<file path="src/rtl/exec_task_scheduler.sv">
`default_nettype none
// ============================================================================
// exec_task_scheduler -- routes tasks by cluster id into per-cluster FIFOs and
// runs one start/done handshake per cluster. Optional: SCHED_PERF_CNT_EN.
// Revision: 1.0
// ============================================================================
module exec_task_scheduler #(
   parameter int CLUSTER_NUM    = 7,
   parameter int FIFO_DEPTH     = 4,
   parameter int TASK_BW        = 72,
   parameter int TASK_REDUCE_BW = 68
) (
   input  logic                                clk,
   input  logic                                rst_n,
   input  logic                                task_valid,
   output logic                                task_ready,
   input  logic [TASK_BW-1:0]                  task_in,
   output logic [CLUSTER_NUM-1:0]              exec_start,
   output logic [CLUSTER_NUM*TASK_REDUCE_BW-1:0] exec_task,
   input  logic [CLUSTER_NUM-1:0]              exec_done,
   output logic [CLUSTER_NUM-1:0]              cluster_busy,
   output logic                                all_idle,
   output logic                                err_bad_id,
   input  logic                                err_clr
`ifdef SCHED_PERF_CNT_EN
   ,
   output logic [CLUSTER_NUM*16-1:0]           perf_done_cnt,
   input  logic                                perf_clr
`endif
);
   localparam int IDW = TASK_BW - TASK_REDUCE_BW;
   localparam int PW  = $clog2(FIFO_DEPTH);
   localparam int CW  = PW + 1;
   localparam int IDN = 1 << IDW;
   localparam logic [IDW:0] C_NUM = (IDW+1)'(CLUSTER_NUM);

   typedef enum logic [1:0] {
      S_IDLE  = 2'd0,
      S_ISSUE = 2'd1,
      S_BUSY  = 2'd2
   } state_t;

   logic [IDW-1:0]            task_id;
   logic [TASK_REDUCE_BW-1:0] task_body;
   logic                      bad_id;
   logic                      accept;
   logic                      ready_en;
   logic [IDN-1:0]            full_by_id;
   logic [CLUSTER_NUM-1:0]    cl_idle;

   assign task_id    = task_in[TASK_BW-1:TASK_REDUCE_BW];
   assign task_body  = task_in[TASK_REDUCE_BW-1:0];
   assign bad_id     = ({1'b0, task_id} >= C_NUM);
   // Bad ids are always accepted so they can be dropped and flagged.
   assign task_ready = ready_en & (bad_id | ~full_by_id[task_id]);
   assign accept     = task_valid & task_ready;

   always_ff @(posedge clk or negedge rst_n) begin
      if (!rst_n) begin
         ready_en   <= 1'b0;
         all_idle   <= 1'b1;
         err_bad_id <= 1'b0;
      end else begin
         ready_en <= 1'b1;
         all_idle <= &cl_idle;
         if (accept && bad_id)
            err_bad_id <= 1'b1;
         else if (err_clr)
            err_bad_id <= 1'b0;
      end
   end

   for (genvar j = CLUSTER_NUM; j < IDN; j++) begin : g_pad
      assign full_by_id[j] = 1'b0;
   end

   for (genvar i = 0; i < CLUSTER_NUM; i++) begin : g_cluster
      state_t                    state, state_nxt;
      logic [PW-1:0]             wr_ptr, rd_ptr;
      logic [CW-1:0]             count;
      logic [TASK_REDUCE_BW-1:0] mem [FIFO_DEPTH];
      logic [TASK_REDUCE_BW-1:0] task_q;
      logic                      armed;
      logic                      push, pop, done_acc;

      assign push     = accept & ~bad_id & (task_id == IDW'(i));
      // armed is a registered "idle with work queued" view, giving the
      // two-edge gap from push or done to the start pulse.
      assign pop      = (state == S_IDLE) & armed;
      assign done_acc = (state == S_BUSY) & exec_done[i];

      assign full_by_id[i]   = (count == CW'(FIFO_DEPTH));
      assign cl_idle[i]      = (count == '0) & (state == S_IDLE);
      assign exec_start[i]   = (state == S_ISSUE);
      assign cluster_busy[i] = (state != S_IDLE);
      assign exec_task[i*TASK_REDUCE_BW +: TASK_REDUCE_BW] = task_q;

      always_comb begin
         state_nxt = state;
         case (state)
            S_IDLE:  if (pop) state_nxt = S_ISSUE;
            S_ISSUE: state_nxt = S_BUSY;
            S_BUSY:  if (exec_done[i]) state_nxt = S_IDLE;
            default: state_nxt = S_IDLE;
         endcase
      end

      always_ff @(posedge clk or negedge rst_n) begin
         if (!rst_n) begin
            state  <= S_IDLE;
            wr_ptr <= '0;
            rd_ptr <= '0;
            count  <= '0;
            armed  <= 1'b0;
            task_q <= '0;
         end else begin
            state <= state_nxt;
            armed <= (state == S_IDLE) & (count != '0);
            if (push) wr_ptr <= wr_ptr + 1'b1;
            if (pop) begin
               rd_ptr <= rd_ptr + 1'b1;
               task_q <= mem[rd_ptr];
            end
            if (push && !pop)
               count <= count + 1'b1;
            else if (pop && !push)
               count <= count - 1'b1;
         end
      end

      always_ff @(posedge clk) begin
         if (push) mem[wr_ptr] <= task_body;
      end

`ifdef SCHED_PERF_CNT_EN
      logic [15:0] perf_cnt;

      always_ff @(posedge clk or negedge rst_n) begin
         if (!rst_n)
            perf_cnt <= '0;
         else if (perf_clr)
            perf_cnt <= '0;
         else if (done_acc && perf_cnt != 16'hFFFF)
            perf_cnt <= perf_cnt + 16'd1;
      end

      assign perf_done_cnt[i*16 +: 16] = perf_cnt;
`else
      logic unused_done_acc;
      assign unused_done_acc = done_acc;
`endif
   end

endmodule
`default_nettype wire

</file>
<file path="config.mk">
export PLATFORM = asap7
export DESIGN_NAME = exec_task_scheduler
export DESIGN_NICKNAME = d
export VERILOG_FILES = /design/src/rtl/exec_task_scheduler.sv
export SDC_FILE = /design/constraint.sdc
export NUM_CORES = 2
export LEC_CHECK = 0
export ABC_AREA = 1
export BUFFER_PORTS_ARGS = -buffer_cell BUFx2_ASAP7_75t_R
export CORE_MARGIN = 1
export CORE_UTILIZATION = 62
export CORNER = WC
export CTS_CLUSTER_SIZE = 25
export DETAILED_ROUTE_END_ITERATION = 8
export PLACE_DENSITY = 0.82
export SKIP_CTS_REPAIR_TIMING = 1
export SYNTH_ARGS = -nofsm -noshare
export SYNTH_HDL_FRONTEND = slang
export SYNTH_SLANG_ARGS = --single-unit
export TNS_END_PERCENT = 5
</file>
<file path="constraint.sdc">
# times in ps, capacitances in fF
create_clock -name clk -period 790 [get_ports clk]
set_input_delay 158 -clock clk [delete_from_list [all_inputs] [get_ports clk]]
set_output_delay 158 -clock clk [all_outputs]
set_load 10 [all_outputs]
</file>
# --- Yosys cells after proc, flatten, opt, wreduce, memory -nomap -nowiden ---
# Memories as Yosys holds them, arrays and structs flattened. A register that Yosys moved wholly into a read port is not among the register bits.
# Index checks and enable logic that the tools add are counted.
word_totals:
  register_bits: 73
  latchBits: 0
  ramBits: 1904
  romBits: 0
  in_bits: 83
  out_inout_bits: 493
  n_memories: 7
op_classes:
  n_addsub: 28
  mul: 0
  n_div: 0
  n_lt_le_gt_ge: 2
  n_eq_ne: 41
  shift: 0
  mux: 53
  bitwise_logic: 34
  reduce_logical: 81
mem_list:
  columns: ["memory", "depth", "word_bits", "read_ports", "rd_ports_with_merged_regs", "write_ports", "line_no", "source"]
  rows:
  - ["g_cluster[0].mem", 4, 68, 1, 1, 1, "81", "logic [TASK_REDUCE_BW-1:0] mem [FIFO_DEPTH];"]
  - ["g_cluster[1].mem", 4, 68, 1, 1, 1, "81", null]
  - ["g_cluster[2].mem", 4, 68, 1, 1, 1, "81", null]
  - ["g_cluster[3].mem", 4, 68, 1, 1, 1, "81", null]
  - ["g_cluster[4].mem", 4, 68, 1, 1, 1, "81", null]
  - ["g_cluster[5].mem", 4, 68, 1, 1, 1, "81", null]
  - ["1 more memories", null, null, null, null, null, null, null]
op_table:
  columns: ["op", "n"]
  rows:
  - ["2-to-1 mux 3 bit", 14]
  - ["case mux 2 bit (3 select lines)", 7]
  - ["bitwise AND 1 bit", 31]
  - ["nonzero test 2 bit", 15]
  - ["adder 2 x 1 -> 2 bit, second input constant", 14]
  - ["2-to-1 mux 2 bit", 14]
  - ["!= test 2 bit, second input constant", 14]
  - ["adder 3 x 1 -> 3 bit, second input constant", 7]
  - ["equality test 3 bit, second input constant", 7]
  - ["logical NOT 1 bit", 21]
  - ["logical NOT 3 bit", 7]
  - ["nonzero test 3 bit", 7]
  - ["subtractor 3 x 1 -> 3 bit, second input constant", 7]
  - ["2-to-1 mux 1 bit", 17]
  - ["logical AND 1 bit", 15]
  - ["equality test 2 x 1 -> 1 bit, second input constant", 7]
  - ["equality test 2 bit, second input constant", 7]
  - ["logical NOT 2 bit", 7]
  - ["AND reduction 2 bit", 7]
  - ["equality test 4 x 3 -> 1 bit, second input constant", 3]
  - ["equality test 4 x 2 -> 1 bit, second input constant", 2]
  - ["AND reduction 7 bit", 1]
  - ["< comparator 4 x 5 -> 1 bit, second input constant", 1]
  - ["binary-select mux 1 bit (select 4 bit)", 1]
  - ["5 further kinds", 6]

# --- Depth between registers and ports, before layout ---
logic_depth:
  ltp_word: 13
  depth_mapped: 14
  depth_no_buf: 11

# --- Least setup slack after synthesis ---
# No wires, ideal clock.
synth_path:
  path_type: "input -> register"
  start: "in task_in[69]"
  end: "mem g_cluster[0].mem[0][20]"
  setup_ps: 28.3
  arrival_ps: 691.8
  required_time_ps: 761.7
  slack_ps: 69.9
  stages: 13
  path_buffers: 4
  cell_sequence: "BUFx6f -> INVx3 -> NOR2x2 -> INVx3 -> OAI21x1 -> NOR3x2 -> NOR2x2 -> AND3x1 -> AND3x1 -> BUFx2 -> BUFx2 -> BUFx3 -> OA21x2"
synth_via:
  elab_chain_len: 10
  word_cells_on_any_way: 13
synth_rtl:
  columns: ["element", "line_no", "source"]
  rows:
  - ["start, declared", "17", "input logic [TASK_BW-1:0] task_in,"]
  - ["binary-select mux 1 bit (select 4 bit)", "55", "assign task_ready = ready_en & (bad_id | ~full_by_id[task_id]);"]
  - ["2-to-1 mux 1 bit (implied by the code)", "55", null]
  - ["NOT 1 bit", "55", null]
  - ["OR 1 bit (*)", "55", null]
  - ["bitwise AND 1 bit (*)", "55", null]
  - ["named net task_ready", "16", "output logic task_ready,"]
  - ["bitwise AND 1 bit (*)", "56", "assign accept = task_valid & task_ready;"]
  - ["bitwise AND 1 bit (*) (2 in series)", "86", "assign push = accept & ~bad_id & (task_id == IDW'(i));"]
  - ["2-to-1 mux 1 bit (*)", "132", "if (push) mem[wr_ptr] <= task_body;"]
  - ["2-to-1 mux 1 bit (implied by the code) (*)", "132", null]
  - ["end, declared", "81", null]
# Mark *: on every way through the listed nets, which the timed path passes. The rest lies on a longest branch. The select of a mux whose other input is x is not followed.

# --- Worst setup path after layout ---
layout_path:
  start: "reg g_cluster[6].count[2]"
  end: "mem g_cluster[0].mem[3][35]"
layout_via:
  elab_chain_len: 11
layout_rtl:
  columns: ["element", "line_no", "source"]
  rows:
  - ["start, declared", "80", "logic [CW-1:0] count;"]
  - ["start signal, assigned", "125", "count <= count + 1'b1;"]
  - ["start signal, assigned", "127", "count <= count - 1'b1;"]
  - ["equality test 3 bit", "92", "assign full_by_id[i] = (count == CW'(FIFO_DEPTH));"]
  - ["binary-select mux 1 bit (select 4 bit)", "55", null]
  - ["2-to-1 mux 1 bit (implied by the code)", "55", null]
  - ["NOT 1 bit", "55", null]
  - ["OR 1 bit", "55", null]
  - ["bitwise AND 1 bit", "55", null]
  - ["bitwise AND 1 bit", "56", null]
  - ["bitwise AND 1 bit (2 in series)", "86", null]
  - ["2-to-1 mux 1 bit", "132", null]
  - ["2-to-1 mux 1 bit (implied by the code)", "132", null]
# Every way passes these cells. The select of a mux whose other input is x is not followed.

==> run_results.csv <==
group,metric,value,unit
timing,transition_time_at_the_pin_with_the_least_slew_margin,299.1,ps
power,report.power.total,12.86,mW
cells_and_area,sequential_cell_area,763.3,um^2
power,p_sw,4.939,mW
setup_path,top_fanout_value_on_the_critical_path,52,
grt,gr-total-overflow,0,
clock_tree,worstSkewPairLatency,164,ps
floorplan,design.core.area,2500,um^2
setup_path,timing.critical_path.cells,"INVx1 > NAND2x1 > OAI21x1 > NAND2x1 > OAI21x1 > NOR3x2 > BUFx2 > NAND2x1 > OR3x1 > BUFx6f > NAND2x1 > OAI21x1",
grt,grt_pass1_vias,93760,
power,worst_case_vdd_ir_drop,3.534,mV
synth,ys_seq_elements,2453,
timing,fin_tns_setup,0,ps
clock_tree,clock_tree.buffer_depth,3,
synth,seq_area_frac_synth,49.04,%
routing,vias_per_cell,8.281,
place,place.gp.congestion,0.6059,
power,power.switching_fraction,38.40,%
setup_path,r2r_setup_slack,62,ps
power,p_comb_share,42.7,%
setup_path,regToRegEndpoint,"g_cluster[0].mem[3][35]",
synth,synth.largest_area_cell,"DFFHQNx1_ASAP7_75t_R",
setup_path,crit-reg2reg-launch,"g_cluster[6].count[2]",
power,powerDensity,7670,nW/um^2
power,power.sequential.fraction,36.8,%
power,internal_power,7.904,mW
synth,syn_area_per_cell,0.1339,um^2
routing,totalWireLength,40310,um
cells_and_area,final.fill_count,11900,
floorplan,placement_row_count,185,
timing,slew_headroom,6.534,%
hold_path,worst_min_delay_path_category,"input pin to asynchronous set/reset pin",
cells_and_area,syn_to_final_growth,7.734,%
grt,track_usage,17.26,%
synth,post_synth_instance_area,1557,um^2
setup_path,crit_path_end_kind,"flop",
routing,post_drt_wl_per_cell,3.114,um
synth,netlist_top_cells_area,"DFFHQNx1_ASAP7_75t_R, AO21x1_ASAP7_75t_R, DFFASRHQNx1_ASAP7_75t_R",
timing,timing.final.max_slew_violations,0,
synth,ys_types,34,
timing,achievable-frequency,1374,MHz
timing,timing.final.hold_violations,0,
cells_and_area,fraction_of_layout_cells_with_a_size_suffix_above_1,16.71,%
timing,fin_crit_sh,92.10,%
timing,grt_setup_unrepaired,"no",
outcome,outcome,"complete, no violations",
synth,syn-instance-count,11630,
power,static-leakage-power,18890,nW
clock_tree,clockRootBuffer,"BUFx16f_ASAP7_75t_R",
synth,yosysWarnings,1,
routing,detail_route.iter0.violations,3054,
place,dp_hpwl,26650,um
run,drv.max_cap_violation_count,0,
timing,final-setup-viol-count,0,
clock_tree,cts_made_buffers,132,
setup_path,timing.critical_path.arrival,854,ps
routing,via_count,107200,
clock_tree,cts_tree,"done",
synth,synth.top_cell.area_share,35.67,%
setup_path,cpPeakStageDelay,118,ps
place,io_buffer_count,575,
floorplan,start_util,62.25,%
grt,wire_length_of_the_first_global_routing_pass,57630,um
cells_and_area,antenna_cells_inserted,0,
setup_path,crit_type,"flop to flop",
clock_tree,h-tree-depth,4,
grt,grt_start_max_net_pins,109,
cells_and_area,num-nets-final,12360,
routing,final_antenna_net_count,0,
floorplan,chipWidth,52.11,um
setup_path,timing.reg2reg.worst_path_depth,12,
clock_tree,clock_pin_slew_on_the_worst_setup_and_hold_paths,23,ps
setup_path,sort_of_element_at_the_start_of_the_critical_path,"flop",
clock_tree,clkSinkCount,2453,
routing,router_iterations_before_antenna_repair,6,
floorplan,die_h,52.11,um
floorplan,floorplan.die_area,2715,um^2
setup_path,critPathRequiredTime,916,ps
timing,period_needed,727.6,ps
setup_path,cpMaxStageDelayCell,"DFFASRHQNx1_ASAP7_75t_R",
cells_and_area,multi_input_area,669.6,um^2
timing,clock-skew-final,17.50,ps
routing,remaining_drc_errors,0,
setup_path,most_frequent_cell_on_critical_path,"NAND2x1_ASAP7_75t_R",
floorplan,number_of_i_o_pins,576,
power,clock_power_share,20.5,%
worst max-delay path: cells and delay by family, from the launching register on:
kind | cells | cell delay [ps]
DFF | 1 | 118
and+or+nand+nor | 6 | 261
AOI/OAI and AO/OA | 3 | 81
buffers and inverters | 3 | 187
cells by family after synthesis:
family	Yosys count	synth area share, %
compound gates	4243	26.69
simple gates	2776	15.92
flops	2453	49.04
buf+inv	2113	7.944
xor+xnor	39	0.4018
other cells	1	0.002810
how the worst max path moves through the flow:
stage	startpoint	slack [ps]	to
floorplan	task_in[69]	70	g_cluster[0].mem[0][20]
global placement	task_in[68]	24	g_cluster[0].mem[3][6]
detailed placement	task_in[68]	20	g_cluster[0].mem[3][35]
CTS	g_cluster[2].count[0]	78	task_ready
global route	g_cluster[6].count[2]	65	g_cluster[0].mem[3][35]
finish	g_cluster[6].count[2]	62	g_cluster[0].mem[3][35]
state kept, by name, indices dropped and copies added, names as in the netlist:
| signal | cells |
|---|---|
| all_idle | 1 |
| err_bad_id | 1 |
| g_cluster.armed | 7 |
| g_cluster.count | 21 |
| g_cluster.mem | 1904 |
| g_cluster.rd_ptr | 14 |
| g_cluster.state | 14 |
| g_cluster.task_q | 476 |
| g_cluster.wr_ptr | 14 |
| ready_en | 1 |
metrics by stage:
stage	hold WS, ps	setup slack [ps]	cell area, um^2	cells	util, %
after floorplan	72.94	69.92	1581	12170	-
after global placement	74.91	23.76	1601	12700	64.04
after detailed placement	76.70	19.90	1601	12700	64.04
after CTS	4.136	77.51	1677	12950	67.07
after global routing	8.418	65.01	1677	12950	67.07
final	16.41	62.40	1677	12950	67.07
area by class of cell:
cell class	instances	area share, %
Clock buffer	205	4.228
Tap cell	557	0.9685
Timing Repair Buffer	926	4.584
Inverter	1155	3.047
Clock inverter	41	0.2930
Multi-Input combinational cell	7058	39.93
Tie cell	550	1.435
Sequential cell	2453	45.52
cells in the final DEF (no fill, tap or decap), types with 3 or more instances in the layout:
cell	netlist	layout
AO221x1_ASAP7_75t_R	213	213
NAND3x1_ASAP7_75t_R	19	19
DFFASRHQNx1_ASAP7_75t_R	549	549
XNOR2x2_ASAP7_75t_R	3	3
DFFHQNx1_ASAP7_75t_R	1904	1904
AND5x1_ASAP7_75t_R	3	3
XOR2x2_ASAP7_75t_R	36	36
NOR2x1_ASAP7_75t_R	1839	1839
INVx2_ASAP7_75t_R	1	10
INVx4_ASAP7_75t_R	0	8
OA211x2_ASAP7_75t_R	5	5
AND2x2_ASAP7_75t_R	138	138
BUFx3_ASAP7_75t_R	141	58
AND3x1_ASAP7_75t_R	31	31
BUFx6f_ASAP7_75t_R	14	85
BUFx24_ASAP7_75t_R	0	143
TIEHIx1_ASAP7_75t_R	1	550
OAI21x1_ASAP7_75t_R	581	581
NOR3x1_ASAP7_75t_R	11	11
BUFx8_ASAP7_75t_R	0	8
INVx1_ASAP7_75t_R	1152	1133
INVx8_ASAP7_75t_R	0	7
OA21x2_ASAP7_75t_R	663	663
BUFx10_ASAP7_75t_R	0	17
AO21x1_ASAP7_75t_R	2607	2607
BUFx2_ASAP7_75t_R	799	753
INVx5_ASAP7_75t_R	0	4
AOI21x1_ASAP7_75t_R	172	172
BUFx5_ASAP7_75t_R	1	51
NAND3x2_ASAP7_75t_R	5	5
NOR2x2_ASAP7_75t_R	21	21
BUFx4f_ASAP7_75t_R	1	13
NAND2x1_ASAP7_75t_R	702	702
INVx3_ASAP7_75t_R	2	29
power by group through the flow:
stage	Clock [mW]	Sequential, mW	Combinational, mW
after global placement	0	4.80	5.37
after CTS	2.62	4.73	5.45
after global routing	2.70	4.77	5.68
after detailed placement	0	4.81	5.43
final	2.63	4.74	5.49
after floorplan	0	4.69	4.63
per-layer routing:
layer	up-vias	track usage (%)	wire, um
M1	38370	-	-
M2	58880	39.21	12390
M3	8981	35.60	19590
M4	945	6.109	6982
M5	24	3.638	1326
M6	0	0	29
M7	-	0	0
synth_stat cells, drive strengths merged:
master	number
AO21	2607
DFFHQN	1904
NOR2	1860
INV	1155
BUF	958
NAND2	703
OA21	663
OAI21	581
DFFASRHQN	549
AO221	213
AOI21	172
AND2	138
XOR2	36
AND3	31
NAND3	24
NOR3	13
OA211	5
AND5	3
XNOR2	3
OAI22	2
OR2	2
OR3	2
TIEHI	1
Power figures use the tool's default switching activity.
